## config.mk

```make
export PLATFORM = asap7
export DESIGN_NAME = seq_bcd_display_driver
export DESIGN_NICKNAME = d
export VERILOG_FILES = /design/src/rtl/seq_bcd_display_driver_pkg.sv /design/src/rtl/seq_bcd_display_driver_seg7_decode.sv /design/src/rtl/seq_bcd_display_driver.sv
export SDC_FILE = /design/constraint.sdc
export NUM_CORES = 1
export LEC_CHECK = 0
export ABC_AREA = 1
export BUFFER_PORTS_ARGS = -buffer_cell BUFx2_ASAP7_75t_R
export CAP_MARGIN = 20
export CORE_UTILIZATION = 50
export CORNER = WC
export CTS_CLUSTER_DIAMETER = 5
export CTS_CLUSTER_SIZE = 10
export DETAILED_ROUTE_END_ITERATION = 12
export PLACE_DENSITY = 0.81
export SYNTH_ARGS = -nofsm -noshare
export SYNTH_HDL_FRONTEND = slang
export SYNTH_SLANG_ARGS = --single-unit
```

## constraint.sdc

```tcl
# times in ps, capacitances in fF
create_clock -name clk -period 400 [get_ports clk]
set_input_delay 20 -clock clk [delete_from_list [all_inputs] [get_ports clk]]
set_output_delay 20 -clock clk [all_outputs]
set_load 2 [all_outputs]
```

## src/rtl/seq_bcd_display_driver_pkg.sv

```systemverilog
// rtl/seq_bcd_display_driver_pkg.sv - shared types, widths and 7-segment table
// Purpose: FSM state type, datapath widths, segment patterns and the
//          double-dabble nibble adjust helper used by the BCD display driver.
// Ports:   none (package).
package seq_bcd_display_driver_pkg;

  localparam int VALUE_W      = 6;
  localparam int BCD_W        = 4;
  localparam int SHIFT_CYCLES = 6;

  typedef enum logic [1:0] {
    IDLE  = 2'd0,
    SHIFT = 2'd1,
    DONE  = 2'd2
  } state_e;

  // Active-high {g,f,e,d,c,b,a} patterns, entry 9 first so SEG_TABLE[d] is digit d.
  localparam logic [9:0][6:0] SEG_TABLE = {
    7'b1101111,  // 9
    7'b1111111,  // 8
    7'b0000111,  // 7
    7'b1111101,  // 6
    7'b1101101,  // 5
    7'b1100110,  // 4
    7'b1001111,  // 3
    7'b1011011,  // 2
    7'b0000110,  // 1
    7'b0111111   // 0
  };

  localparam logic [6:0] SEG_BLANK = 7'b0000000;

  // A nibble >= 5 would exceed 9 after the next shift, so pre-add 3.
  function automatic logic [BCD_W-1:0] bcd_adjust(input logic [BCD_W-1:0] nib);
    return (nib >= BCD_W'(5)) ? nib + BCD_W'(3) : nib;
  endfunction

endpackage

```

## src/rtl/seq_bcd_display_driver_seg7_decode.sv

```systemverilog
// rtl/seq_bcd_display_driver_seg7_decode.sv - combinational BCD nibble to 7-segment decoder
// Purpose: maps a BCD digit to an active-high segment pattern; blank or a
//          non-decimal nibble turns every segment off.
// Ports:   digit (in, 4) BCD digit; blank (in, 1) force all segments off;
//          seg (out, 7) active-high {g,f,e,d,c,b,a}.
module seq_bcd_display_driver_seg7_decode
  import seq_bcd_display_driver_pkg::*;
(
  input  logic [BCD_W-1:0] digit,
  input  logic             blank,
  output logic [6:0]       seg
);

  always_comb begin
    seg = SEG_BLANK;
    if (!blank && (digit <= BCD_W'(9))) begin
      seg = SEG_TABLE[digit];
    end
  end

endmodule

```

## src/rtl/seq_bcd_display_driver.sv

```systemverilog
// rtl/seq_bcd_display_driver.sv - sequential double-dabble BCD converter and 2-digit 7-seg scanner
// Purpose: converts a 6-bit value to two BCD digits (one shift per cycle) and
//          drives a time-multiplexed two-digit display with tens blanking.
// Ports:   clk, reset (sync, active-high); value (in, 6); load (in, 1);
//          busy, done (out, 1); bcd_tens, bcd_ones (out, 4);
//          seg (out, 7) {g,f,e,d,c,b,a}; an (out, 2) an[0]=ones, an[1]=tens.
// Option:  SEQ_BCD_AUTO_LOAD_EN - also start a conversion whenever value
//          differs from the last converted value.
module seq_bcd_display_driver
  import seq_bcd_display_driver_pkg::*;
#(
  parameter int REFRESH_DIV    = 50000,
  parameter int SEG_ACTIVE_LOW = 1
) (
  input  logic               clk,
  input  logic               reset,
  input  logic [VALUE_W-1:0] value,
  input  logic               load,
  output logic               busy,
  output logic               done,
  output logic [BCD_W-1:0]   bcd_tens,
  output logic [BCD_W-1:0]   bcd_ones,
  output logic [6:0]         seg,
  output logic [1:0]         an
);

  localparam int              CNT_W   = (REFRESH_DIV > 2) ? $clog2(REFRESH_DIV) : 1;
  localparam logic [CNT_W-1:0] CNT_MAX = CNT_W'(REFRESH_DIV - 1);
  localparam logic            SEG_INV = (SEG_ACTIVE_LOW != 0);

  state_e               state_q, state_d;
  logic [VALUE_W-1:0]   shreg_q, shreg_d;
  logic [2*BCD_W-1:0]   scratch_q, scratch_d;
  logic [2:0]           iter_q, iter_d;
  logic                 busy_q, busy_d;
  logic                 done_q, done_d;
  logic [BCD_W-1:0]     tens_q, tens_d;
  logic [BCD_W-1:0]     ones_q, ones_d;
  logic [CNT_W-1:0]     refresh_q, refresh_d;
  logic                 sel_q, sel_d;     // 0 = ones digit, 1 = tens digit
  logic [6:0]           seg_q, seg_d;
  logic [1:0]           an_q, an_d;

  logic                 start;
  logic [2*BCD_W-1:0]   adj;
  logic [2*BCD_W+VALUE_W-1:0] shifted;
  logic [BCD_W-1:0]     dec_digit;
  logic                 dec_blank;
  logic [6:0]           dec_seg;

`ifdef SEQ_BCD_AUTO_LOAD_EN
  logic [VALUE_W-1:0]   copy_q, copy_d;
  assign start = load || (value != copy_q);
`else
  assign start = load;
`endif

  assign dec_digit = sel_q ? tens_q : ones_q;
  assign dec_blank = sel_q && (tens_q == '0);

  seq_bcd_display_driver_seg7_decode u_decode (
    .digit (dec_digit),
    .blank (dec_blank),
    .seg   (dec_seg)
  );

  always_comb begin
    state_d   = state_q;
    shreg_d   = shreg_q;
    scratch_d = scratch_q;
    iter_d    = iter_q;
    tens_d    = tens_q;
    ones_d    = ones_q;
`ifdef SEQ_BCD_AUTO_LOAD_EN
    copy_d    = copy_q;
`endif
    // Status flags trail the state by one edge so busy covers edges N+1..N+7
    // and done lands together with the digit update.
    busy_d    = (state_q != IDLE);
    done_d    = (state_q == DONE);
    adj       = {bcd_adjust(scratch_q[2*BCD_W-1:BCD_W]), bcd_adjust(scratch_q[BCD_W-1:0])};
    shifted   = {adj, shreg_q} << 1;

    case (state_q)
      IDLE: begin
        if (start) begin
          shreg_d   = value;
          scratch_d = '0;
          iter_d    = '0;
          state_d   = SHIFT;
`ifdef SEQ_BCD_AUTO_LOAD_EN
          copy_d    = value;
`endif
        end
      end
      SHIFT: begin
        {scratch_d, shreg_d} = shifted;
        iter_d = iter_q + 3'd1;
        if (iter_q == 3'(SHIFT_CYCLES - 1)) begin
          state_d = DONE;
        end
      end
      DONE: begin
        tens_d  = scratch_q[2*BCD_W-1:BCD_W];
        ones_d  = scratch_q[BCD_W-1:0];
        state_d = IDLE;
      end
      default: state_d = IDLE;
    endcase

    // Free-running scan, independent of the converter.
    if (refresh_q == CNT_MAX) begin
      refresh_d = '0;
      sel_d     = ~sel_q;
    end else begin
      refresh_d = refresh_q + CNT_W'(1);
      sel_d     = sel_q;
    end

    seg_d = SEG_INV ? ~dec_seg : dec_seg;
    an_d  = sel_q ? 2'b10 : 2'b01;
    if (SEG_INV) begin
      an_d = ~an_d;
    end
  end

  always_ff @(posedge clk) begin
    if (reset) begin
      state_q   <= IDLE;
      shreg_q   <= '0;
      scratch_q <= '0;
      iter_q    <= '0;
      busy_q    <= 1'b0;
      done_q    <= 1'b0;
      tens_q    <= '0;
      ones_q    <= '0;
      refresh_q <= '0;
      sel_q     <= 1'b0;
      seg_q     <= SEG_INV ? ~SEG_TABLE[0] : SEG_TABLE[0];
      an_q      <= SEG_INV ? 2'b10 : 2'b01;
`ifdef SEQ_BCD_AUTO_LOAD_EN
      copy_q    <= '0;
`endif
    end else begin
      state_q   <= state_d;
      shreg_q   <= shreg_d;
      scratch_q <= scratch_d;
      iter_q    <= iter_d;
      busy_q    <= busy_d;
      done_q    <= done_d;
      tens_q    <= tens_d;
      ones_q    <= ones_d;
      refresh_q <= refresh_d;
      sel_q     <= sel_d;
      seg_q     <= seg_d;
      an_q      <= an_d;
`ifdef SEQ_BCD_AUTO_LOAD_EN
      copy_q    <= copy_d;
`endif
    end
  end

  assign busy     = busy_q;
  assign done     = done_q;
  assign bcd_tens = tens_q;
  assign bcd_ones = ones_q;
  assign seg      = seg_q;
  assign an       = an_q;

endmodule

```

# ---- Yosys cells after proc, flatten, opt, wreduce, memory -nomap -nowiden
# Memory sizes are Yosys's and may differ from the RTL's.
# Index checks and enable logic that the tools add are counted.
dict set report totals {
  output_inout_bits 19
  word_cells 55
  ff_bits 55
  n_memories 1
  mem_bits_ro 112
}
# memory depth width read_ports rd_ports_with_merged_regs wr line_no
set memory_table {}
lappend memory_table {{(no name shown)} 16 7 1 0 0 seq_bcd_display_driver_seg7_decode.sv:17} ;# seg = SEG_TABLE[digit];
dict set report classes {
  muxes 15
  n_eq_ne 6
  addsub 4
  reduce_logical 10
  order_cmp 4
  n_bitwise 3
}
# operator count
set op_table {}
lappend op_table {{16-bit by 1-bit adder with 16-bit output (second input constant)} 1}
lappend op_table {{16-bit equality test (second input constant)} 1}
lappend op_table {{8-bit case mux with 2 select lines} 1}
lappend op_table {{7-bit two-way mux} 2}
lappend op_table {{6-bit case mux with 2 select lines} 1}
lappend op_table {{4-bit by 3-bit >= comparator with 1-bit output (second input constant)} 2}
lappend op_table {{4-bit two-way mux} 2}
lappend op_table {{8-bit two-way mux} 1}
lappend op_table {{7-bit NOT} 1}
lappend op_table {{2-bit two-way mux} 3}
lappend op_table {{3-bit two-way mux} 2}
lappend op_table {{6-bit two-way mux} 1}
lappend op_table {{3-bit case mux with 2 select lines} 1}
lappend op_table {{4-bit by 5-bit less-than comparator with 1-bit output (second input constant)} 1}
lappend op_table {{4-bit by 2-bit adder with 4-bit output (second input constant)} 1}
lappend op_table {{4-bit <= comparator (second input constant)} 1}
lappend op_table {{4-bit zero test} 1}
lappend op_table {{2-bit != test (second input constant)} 2}
lappend op_table {{2-bit case mux with 2 select lines} 1}
lappend op_table {{2-bit AND reduction} 2}
lappend op_table {{2-bit nonzero test} 2}
lappend op_table {{3-bit by 1-bit adder with 3-bit output (second input constant)} 1}
lappend op_table {{3-bit by 2-bit adder with 3-bit output (second input constant)} 1}
lappend op_table {{3-bit equality test (second input constant)} 1}
lappend op_table {{other kinds (8)} 9}

# ---- Longest topological paths before layout
# Gate-level depths: netlist of run 1.
dict set report depth {
  word_depth 6
  ltp_mapped 9
}

# ---- Hierarchy
# From an unflattened synthesis of run 1, not the netlist that was laid out.
dict set report unflattened {
  hier_cells 342
  area_unflattened_um2 42.311
}
# module cells_each area_each_um2 n_inst
set modules_own_cells {}
lappend modules_own_cells {seq_bcd_display_driver 315 39.847 1}
lappend modules_own_cells {seq_bcd_display_driver_seg7_decode 27 2.464 1}

# ---- Least setup slack after synthesis of run 1
# Ideal clock, no wire load.
dict set report synth_path {
  path_type {flip-flop to flip-flop}
  start {reg refresh_q[0]}
  end {reg refresh_q[10]}
  synth_period_minus_slack_ps 357.3
  path_slack_ps 42.7
  t_required_ps 370.0
  arrival_time_ps 327.3
  stages_incl_launch_ff 8
  path_cell_list {DFFHQNx1 NOR2x2 NAND2x2 INVx3 NAND2x2 OAI21x1 BUFx12f AOI21x1}
}
dict set report synth_between {
  elab_chain_len 2
  elab_cells_between_ends 3
  classes_between {add/sub: 1; eq/ne: 1; reduce/logical: 1}
}
# item line_no
set synth_rtl {}
lappend synth_rtl {{start, declared} seq_bcd_display_driver.sv:39} ;# logic [CNT_W-1:0] refresh_q, refresh_d;
lappend synth_rtl {{start signal, assigned} seq_bcd_display_driver.sv:153} ;# refresh_q <= refresh_d;
lappend synth_rtl {{parallel branches: the longest is 2 deep, another holds 16-bit by 1-bit adder with 16-bit output} -}
# Parallel ways; which one is timed is not known.
# A chain may end at the register's enable or synchronous reset.

# ---- Final worst setup path of run 1
dict set report layout_path {
  start {reg sel_q}
  end {reg seg_q[1], in the netlist seg[1]}
}
dict set report layout_between {
  elab_chain_len 5
  elab_cells_between_ends 9
  classes_between {order compare: 1; mux: 3; bitwise: 1; reduce/logical: 3; memory: 1}
}
# item line_no
set layout_rtl {}
lappend layout_rtl {{start, declared} seq_bcd_display_driver.sv:40} ;# logic sel_q, sel_d;
lappend layout_rtl {{start signal, assigned} seq_bcd_display_driver.sv:154} ;# sel_q <= sel_d;
lappend layout_rtl {{4-bit two-way mux or 1-bit logical AND (tied branches)} {seq_bcd_display_driver.sv:58, seq_bcd_display_driver.sv:59}}
lappend layout_rtl {{memory 16 x 7 bit, or another cell as far along} -}
lappend layout_rtl {{7-bit two-way mux (not written as such) or 1-bit logical AND (tied branches)} {seq_bcd_display_driver_seg7_decode.sv:17, seq_bcd_display_driver_seg7_decode.sv:16}}
lappend layout_rtl {{7-bit two-way mux *} seq_bcd_display_driver_seg7_decode.sv:16} ;# if (!blank && (digit <= BCD_W'(9))) begin
lappend layout_rtl {{7-bit NOT *} seq_bcd_display_driver.sv:120} ;# seg_d = SEG_INV ? ~dec_seg : dec_seg;
lappend layout_rtl {{end signal, assigned} seq_bcd_display_driver.sv:139} ;# seg_q <= SEG_INV ? ~SEG_TABLE[0] : SEG_TABLE[0];
lappend layout_rtl {{end signal, assigned} seq_bcd_display_driver.sv:155} ;# seg_q <= seg_d;
lappend layout_rtl {{end, declared} seq_bcd_display_driver.sv:41} ;# logic [6:0] seg_q, seg_d;
# Every way passes the cells marked *; elsewhere a longest branch is shown, timed or not. The select of a mux whose other input is x is not followed.

==> summary.md, run 1 <==
| Metric | Value |
|---|---|
| Clock root buffer | BUFx2 |
| Proportion of layout cells with a drive suffix above 1 | 30.1% |
| Max-cap violations | 0 |
| I/O pins | 28 |
| Post-route setup slack | 20.2 ps |
| Mapped Nets | roughly 350 |
| Nets | between 300 and 400 |
| Crit path kind | register to register |
| Async SR Flop Fraction | 0% |
| Setup bufs post-CTS | 0 |
| Synth unique cells | 30 |
| Initial DRC Count | 42 |
| Drt drc | 0 |
| Fillers | 434 |
| Pwr/cell area | 4430 nW/um^2 |
| # setup viols final | 0 |
| Core area | 81.8 um^2 |
| CTS sink cnt | 55 |
| Resized cells post-CTS | 0 |
| Place WS | 27.4 ps |
| GRT Util Overall | 6.57% |
| Worst-path clk slew | 77 ps |
| Final worst path period need | roughly 380 ps |
| CTS H-tree depth | 2 |
| Synth top area share | 37.6% |
| Post-synthesis sequential area ratio | 37.6% |
| Final Hold Viols | 0 |
| Max clock buf depth | 2 |
| Final Cycle Share | around 95% |
| Yosys reg bits | between 50 and 60 |
| Hold path cells | 4 |
| Unrepaired setup endpoints after global routing | no |
| Clock latency on the worst-skew pair | a little under 90 ps |
| Area grow syn2layout | 12.6% |
| Num CTS Buffers | 5 |
| Gr ovfl total | 0 |
| Design area | approximately 48 um^2 |
| Final TNS setup | 0 ps |
| Synthesized cell area | 42.6 um^2 |
| FMAX | 2.63 GHz |
| Crit path launch type | register |
| Worst-path fanout max | 7 |
| Via Count | 2746 |
| Top post-synthesis cells by area | DFFHQNx1 (38%), AOI21x1 (7.4%), NOR2x1 (7.0%) |
| Vias/cell | 6.04 |
| Most frequent cell after synthesis | INVx1 |
| Wire length per cell | around 1.4 um |
| Ys flop type | DFFHQNx1 |
| DRT antenna net count | 0 |
| Die area | approximately 130 um^2 |
| HP Class | input port to register |
| Die X | 11.2 um |
| Hold slack final | 9.31 ps |
| VDD IR max | 1710 uV |
| Initial Utilization | 52.1% |
| Clock Skews | 11.1 ps |
| Placed Instance Area | 46.1 um^2 |
| Tot Pwr | 0.000212 W |
| Commonest cells in the netlist | INVx1 (58), DFFHQNx1 (55), NOR2x1 (34), NAND2x1 (32), AOI21x1 (27) |
| Syn avg cell area | 0.126 um^2 |
| HPWL after DPL | approximately 480 um |
| Slew @ Worst Pin | about 160 ps |
| Routability congestion estimate | 0.531 |
| Global-route wire length before repair | 1.11 mm |
| Vias in the first global route | 2636 |
| Critical Path RT | ~490 ps |
| Inserted Diodes | 0 |
| Crit. End Element | register |
| Post-Synthesis Cells | 339 |
| IO buf count | 27 |
| Synth warn | 1 |
| First-pass DRT Iterations | 3 |
| Crit path DAT | about 470 ps |
| Pin count of the biggest net entering global routing | 20 |
| LEAKAGE | 617 nW |
| Die Y | 11.2 um |
| CTS tree | done |
| Num rows | 33 |
| Final Slew Violations | 0 |
| Reg2Reg Depth | 5 |
| Post-Route WL | 636 um |
| Outcome | finished, final reports clean |
| Max_slew headroom | 51.4% |
| Area leader, netlist | DFFHQNx1 |
[cell type report]
class | count | area (um^2) | share of cell area (%)
multi-input cells | 212 | 22.6 | 47.1
flip-flops and latches | 55 | 16.0 | 33.4
repair buffers | 53 | 3.91 | 8.14
inverters | 61 | 2.74 | 5.71
well taps | 66 | 1.92 | 4.01
clock buffers | 7 | 0.685 | 1.43
clock inverters | 1 | 0.0729 | 0.152
[cell usage in the layout, fill, tap and decap left out, types with 2 or more instances in the layout]
| cell | Yosys | final |
|---|---|---|
| NOR3x1 | 3 | 3 |
| AND2x2 | 11 | 11 |
| BUFx2 | 6 | 57 |
| AOI21x1 | 27 | 27 |
| OA21x2 | 25 | 25 |
| NAND3x1 | 11 | 11 |
| NOR2x2 | 3 | 3 |
| NOR2x1 | 34 | 34 |
| NAND2x1 | 32 | 32 |
| AO21x1 | 13 | 13 |
| DFFHQNx1 | 55 | 55 |
| INVx1 | 58 | 58 |
| INVx3 | 2 | 3 |
| NAND2x2 | 3 | 3 |
| AND3x1 | 12 | 12 |
| OAI21x1 | 12 | 12 |
| OR3x1 | 6 | 6 |
| AO32x1 | 2 | 2 |
| AND4x1 | 3 | 3 |
| XNOR2x2 | 2 | 2 |
| XOR2x2 | 7 | 7 |
| OAI22x1 | 2 | 2 |
[per-layer routing]
layer / vias to the layer above / global-route usage, % / wire length (um)
M1: 1174 / - / -
M4: 14 / 2.10 / 44
M3: 91 / 14.5 / 337
M6: 0 / 0 / 0
M7: - / 0 / 0
M5: 0 / 1.41 / 12
M2: 1467 / 13.7 / 241
[metrics by stage]
step | cells | util [%]
2_1_floorplan | 339 | -
3_3_place_gp | 432 | 56.4
3_5_place_dp | 432 | 56.4
4_1_cts | 455 | 58.7
5_1_grt | 455 | 58.7
6_report | 455 | 58.7
[state kept, by name, summed over array words and instances, names as in the netlist]
signal	cells
an	2
scratch_q	8
bcd_tens	4
busy	1
bcd_ones	4
iter_q	3
state_q	2
refresh_q	16
seg	7
done	1
shreg_q	6
sel_q	1
[power by group]
part	switching (W)	internal (W)
sequential	0.00000205	0.000130
clock	0.0000393	0.0000229
combinational	0.00000944	0.00000785
total	0.0000508	0.000161
[repair_timing]
item,CTS,global route
endpoints found under the hold margin,8,0
hold buffers,15,0
endpoints found under the setup margin,0,0
[kinds of logic (layout without fill, tap and decap cells)]
logic type | count (synthesis) | count (layout) | synth area share, %
and+or+nand+nor | 119 | 119 | 27.9
AOI/OAI and AO/OA | 84 | 84 | 21.8
buffers and inverters | 72 | 122 | 9.31
DFF | 55 | 55 | 37.6
xor gates and xnor gates | 9 | 9 | 3.39
[critical path, cell delays in order (launching register included)]
cell,delay [ps]
DFFHQNx1,137
BUFx2,60
OAI21x1,54
INVx1,31
AOI22x1,71
AOI21x1,33
[path summary, 6_finish.rpt]
path | end | start | slack (ps)
max | seg[1] | sel_q | 20
min | shreg_q[5] | value[5] | 9
max reg2reg | seg[1] | sel_q | 20
min reg2reg | iter_q[0] | iter_q[0] | 76
Note: power is estimated with default switching activity, not from simulation.
==> inputs of run 2 (changes only) <==
--- a/config.mk
+++ b/config.mk
@@ -13,7 +13,7 @@
 export CTS_CLUSTER_DIAMETER = 5
 export CTS_CLUSTER_SIZE = 10
 export DETAILED_ROUTE_END_ITERATION = 12
-export PLACE_DENSITY = 0.81
+export PLACE_DENSITY_LB_ADDON = 0.12
 export SYNTH_ARGS = -nofsm -noshare
 export SYNTH_HDL_FRONTEND = slang
 export SYNTH_SLANG_ARGS = --single-unit
==> run 2 against run 1 <==
  * Die area unchanged
  * Cell count unchanged
  * Non-clock buffer count unchanged
  * Critical path type unchanged
  * Largest power group unchanged
==> summary.md, run 2 (synthesis results as in run 1) <==
| Metric | Value |
|---|---|
| Worst-path fanout max | 7 |
| Clock latency on the worst-skew pair | 86 ps |
| Crit path launch type | register |
| HPWL after DPL | 476 um |
| Initial Utilization | 52.1% |
| Max-cap violations | 0 |
| Nets | roughly 400 |
| Wire length per cell | 1.39 um |
| Resized cells post-CTS | 0 |
| Hold Startpoint | load |
| Sw frac | about a quarter |
| Flop pwr share | 62.8% |
| Outcome | finished, final reports clean |
| Wire length on M2 | about 270 um |
| Via Count | about 2700 |
| # setup viols final | 0 |
| Final worst path period need | ~370 ps |
| Global-route wire length before repair | 1.08 mm |
| Routed wl M3 | ~320 um |
| Die Y | 11.2 um |
| Post-CTS Hold Buffers | 14 |
| P_int | 0.000160 W |
| M4 Routed Length | a little over 30 um |
| Design area | 47.9 um^2 |
| IO buf count | 27 |
| Final Hold Viols | 0 |
| Critical Path RT | 465 ps |
| Max_slew headroom | around half |
| Final Cycle Share | 92.8% |
| Placed Instance Area | around 46 um^2 |
| FMAX | 2.69 GHz |
| Crit path launch | refresh_q[0] |
| Post-Route WL | 633 um |
| Max clock buf depth | 2 |
| Die X | approximately 11 um |
| Routability congestion estimate | between 0.5 and 0.6 |
| Vias/cell | 5.99 |
| Die area | 126 um^2 |
| Setup bufs post-CTS | 0 |
| CTS tree | done |
| Area grow syn2layout | 12.5% |
| Gr ovfl total | 0 |
| Util after Layout | 58.6% |
| Combinational Power Share | 8.5% |
| Core area | 81.8 um^2 |
| I/O pins | 28 |
| GRT Util Overall | under 10% |
| R2r startpoint | refresh_q[0] |
| Clk network pwr share | roughly 29% |
| Top Metal Used | M5 |
| Pin count of the biggest net entering global routing | 20 |
| LEAKAGE | about 600 nW |
| Vias in the first global route | 2494 |
| Worst-path clk slew | 71 ps |
| DRT antenna net count | 0 |
| CTS H-tree depth | 2 |
| Initial DRC Count | 43 |
| CTS sink cnt | 55 |
| Inserted Diodes | 0 |
| Crit path kind | register to register |
| Final TNS setup | 0 ps |
| VDD IR max | 1730 uV |
| Num CTS Buffers | 5 |
| Crit path DAT | 436 ps |
| Pwr/cell area | 4390 nW/um^2 |
| Drt drc | 0 |
| Hold slack final | 9.77 ps |
| Num rows | 33 |
| Clock root buffer | BUFx2 |
| Proportion of layout cells with a drive suffix above 1 | a little under a third |
| Commonest non-fill, non-tap cells in the layout | INVx1 (58), BUFx2 (58), DFFHQNx1 (55), NOR2x1 (34), NAND2x1 (32) |
| Most flop-heavy register | refresh_q |
| Crit. End Element | register |
| Max reg flops | 16 |
| Slew @ Worst Pin | 159 ps |
| Clock Skews | 8.23 ps |
| First-pass DRT Iterations | 4 |
| NetSw | around 0.000050 W |
| Final Slew Violations | 0 |
| Unrepaired setup endpoints after global routing | no |
| HP Class | input port to register |
[run 2: cell count changes in the layout (fill, tap and decap cells not counted), sizes merged]
cell | before | now
INV | 62 | 61
BUF | 60 | 61
[run 2: worst paths after layout]
path	to	slack, ps	depth (start not counted)
worst min-delay path	iter_q[2]	10	4
worst min register to register	iter_q[0]	76	1
worst max-delay path	refresh_q[15]	29	6
worst max register to register	refresh_q[15]	29	6
[run 2: worst max-delay path, cell delays in order, from the launching register on]
cell and delay [ps]:
DFFHQNx1 117, NOR2x2 37, NAND2x2 48, NOR3x1 64, INVx1 41, OAI21x1 22, AOI21x1 18
[run 2: power by group through the flow]
stage | clock [W] | combinational, W | sequential (W)
floorplan | 0 | 0.0000138 | 0.000137
global placement | 0 | 0.0000158 | 0.000138
detailed placement | 0 | 0.0000159 | 0.000138
CTS | 0.0000616 | 0.0000178 | 0.000132
global route | 0.0000650 | 0.0000189 | 0.000133
finish | 0.0000603 | 0.0000179 | 0.000132
[run 2: metal layers]
metal	vias to the layer above	GRT usage, %
M1	1174	-
M2	1468	14.3
M3	67	13.2
M4	17	2.19
M5	0	1.88
M6	0	0
M7	-	0
[run 2: cell type report]
cell class | instances | area [um^2]
clock buffer | 8 | 0.714
fill | 445 | 33.9
inverter | 61 | 2.74
multi-input combinational | 212 | 22.6
sequential | 55 | 16.0
tap | 66 | 1.92
timing repair buffer | 53 | 3.89
[run 2: through the flow]
stage	worst slack, ps	total power, W	cells
after floorplan	42.7	0.000151	339
after global placement	45.5	0.000153	431
after detailed placement	40.6	0.000153	431
after CTS	28.7	0.000212	453
after global routing	11.2	0.000217	455
final	28.8	0.000211	455
==> inputs of run 3 (changes only) <==
==> constraint.sdc (replaced) <==
# times in ps, capacitances in fF
create_clock -name clk -period 430 [get_ports clk]
set_input_delay 21.5 -clock clk [delete_from_list [all_inputs] [get_ports clk]]
set_output_delay 21.5 -clock clk [all_outputs]
set_load 2 [all_outputs]
==> run 3 against run 2 <==
  * Total power is 7.4% lower
  * Clock-buffer cell count shrank 1
  * Final area decreased by 1.1%
  * Via count decreased by 2.2%
  * Die area stayed put
  * Largest power group unchanged
==> summary.md, run 3 (synthesis results as in run 1) <==
| Metric | Value |
|---|---|
| Final Slew Violations | 0 |
| CTS tree | done |
| Register area | 16.0 um^2 |
| M4 Routed Length | 38 um |
| Gr ovfl total | 0 |
| CTS H-tree depth | 2 |
| Vias/cell | 5.96 |
| HP Class | input port to register |
| Clk network pwr share | 28.7% |
| Die area | 126 um^2 |
| VDD IR max | 1570 uV |
| Unrepaired setup endpoints after global routing | no |
| Sw frac | 23.6% |
| Final Hold Viols | 0 |
| Commonest non-fill, non-tap cell in the layout | INVx1 |
| Multi-input gate area | 22.6 um^2 |
| Die X | between 10 and 15 um |
| Inserted Diodes | 0 |
| Outcome | finished, final reports clean |
| Nets | 390 |
| Core area | 81.8 um^2 |
| Pwr/cell area | 4110 nW/um^2 |
| Via Count | 2666 |
| Final worst path period need | 383 ps |
| Reg2Reg Depth | 8 |
| Routed wl M3 | slightly above 300 um |
| Max clock buf depth | 2 |
| R2r startpoint | sel_q |
| DRT antenna net count | 0 |
| Most flop-heavy register | refresh_q |
| Crit. End Element | register |
| # setup viols final | 0 |
| Vias in the first global route | 2576 |
| Drt drc | 0 |
| Post-Route WL | between 600 and 700 um |
| Max_slew headroom | 50.5% |
| Util after Layout | 57.9% |
| Resized cells post-CTS | 0 |
| Crit path launch | sel_q |
| CTS sink cnt | 55 |
| Initial DRC Count | 44 |
| Clock root buffer | BUFx2 |
| Combinational Power Share | roughly 8.2% |
| First-pass DRT Iterations | 3 |
| Setup bufs post-CTS | 0 |
| Worst-path fanout max | 7 |
| FMAX | 2.61 GHz |
| Worst Hold Path EP | shreg_q[4] |
| Routability congestion estimate | 0.527 |
| Global-route wire length before repair | 1.06 mm |
| Clock latency on the worst-skew pair | slightly below 90 ps |
| Worst-path clk slew | ~72 ps |
| Clock Skews | slightly above 10 ps |
| Die Y | 11.2 um |
| GRT Util Overall | 6.37% |
| Crit path kind | register to register |
| Pin count of the biggest net entering global routing | 20 |
| Hold path cells | 5 |
| Num rows | 33 |
| I/O pins | 28 |
| Final TNS setup | 0 ps |
| Fillers | 464 |
| Critical Path RT | 500 ps |
| Crit path launch type | register |
| Max reg flops | 16 |
| Wire length on M2 | between 200 and 300 um |
| Initial Utilization | 52.1% |
| Proportion of layout cells with a drive suffix above 1 | 28.6% |
| Hold Startpoint | value[4] |
| P_int | approximately 0.00015 W |
| Crit path DAT | 453 ps |
| Num CTS Buffers | 5 |
| Max-cap violations | 0 |
| IO buf count | 27 |
| Final Cycle Share | 89.1% |
| Flop2flop setup slack | between 40 and 50 ps |
| Area grow syn2layout | 11.2% |
| Wire length per cell | 1.38 um |
| Flop pwr share | 63.2% |
| LEAKAGE | 606 nW |
| Reg2reg end | seg[6] |
| NetSw | about 0.000046 W |
| Slew @ Worst Pin | 158 ps |
| HPWL after DPL | 470 um |
| Commonest non-fill, non-tap cells in the layout | INVx1 (58), DFFHQNx1 (55), BUFx2 (49), NOR2x1 (34), NAND2x1 (32) |
run 3: final cells by class:
type | count | share of cell area, %
Multi-Input combinational cell | 212 | 47.7
Sequential cell | 55 | 33.8
Timing Repair Buffer | 46 | 7.14
Inverter | 61 | 5.78
Tap cell | 66 | 4.06
Clock buffer | 7 | 1.45
run 3: worst max path at each step:
| stage | slack (ps) | endpoint |
|---|---|---|
| 2_1_floorplan | 73 | refresh_q[10] |
| 3_3_place_gp | 58 | seg[6] |
| 3_5_place_dp | 51 | seg[6] |
| 4_1_cts | 45 | seg[6] |
| 5_1_grt | 27 | refresh_q[11] |
| 6_report | 47 | seg[6] |
run 3: metrics by stage:
step / instance area (um^2) / hold WS [ps] / cells / worst slack (ps) / power [W]
final: 47.4 / 7.92 / 447 / 46.7 / 0.000195
after global routing: 47.4 / 0.310 / 447 / 27.0 / 0.000200
after CTS: 47.4 / 2.62 / 447 / 44.7 / 0.000196
after detailed placement: 45.8 / 78.7 / 428 / 51.4 / 0.000143
after global placement: 45.8 / 78.0 / 428 / 57.9 / 0.000142
after floorplan: 42.6 / 49.5 / 339 / 72.7 / 0.000141
run 3: timing repair:
action / 4_1_cts / 5_1_grt
hold endpoints to repair: 11 / 0
hold buffers: 12 / 0
setup endpoints to repair: 0 / 0
run 3: per-layer routing:
metal	part of all wire, %	GRT usage (%)
M2	41	13.7
M3	50	13.4
M4	6.1	2.13
M5	2.1	1.71
M6	0	0
M7	0	0
run 3: power by group through the flow:
stage,Sequential [W],Clock (W),Combinational [W]
floorplan,0.000128,0,0.0000129
global placement,0.000128,0,0.0000145
detailed placement,0.000128,0,0.0000145
CTS,0.000123,0.0000571,0.0000160
global route,0.000123,0.0000602,0.0000168
finish,0.000123,0.0000559,0.0000159
run 3: critical path, cell delays in order, from the launching register on:
cell and delay [ps]:
DFFHQNx1 123, BUFx3 58, NAND2x1 33, NAND2x2 27, INVx2 24, NAND2x1 28
NAND2x1 33, AOI21x1 21, NAND2x1 22
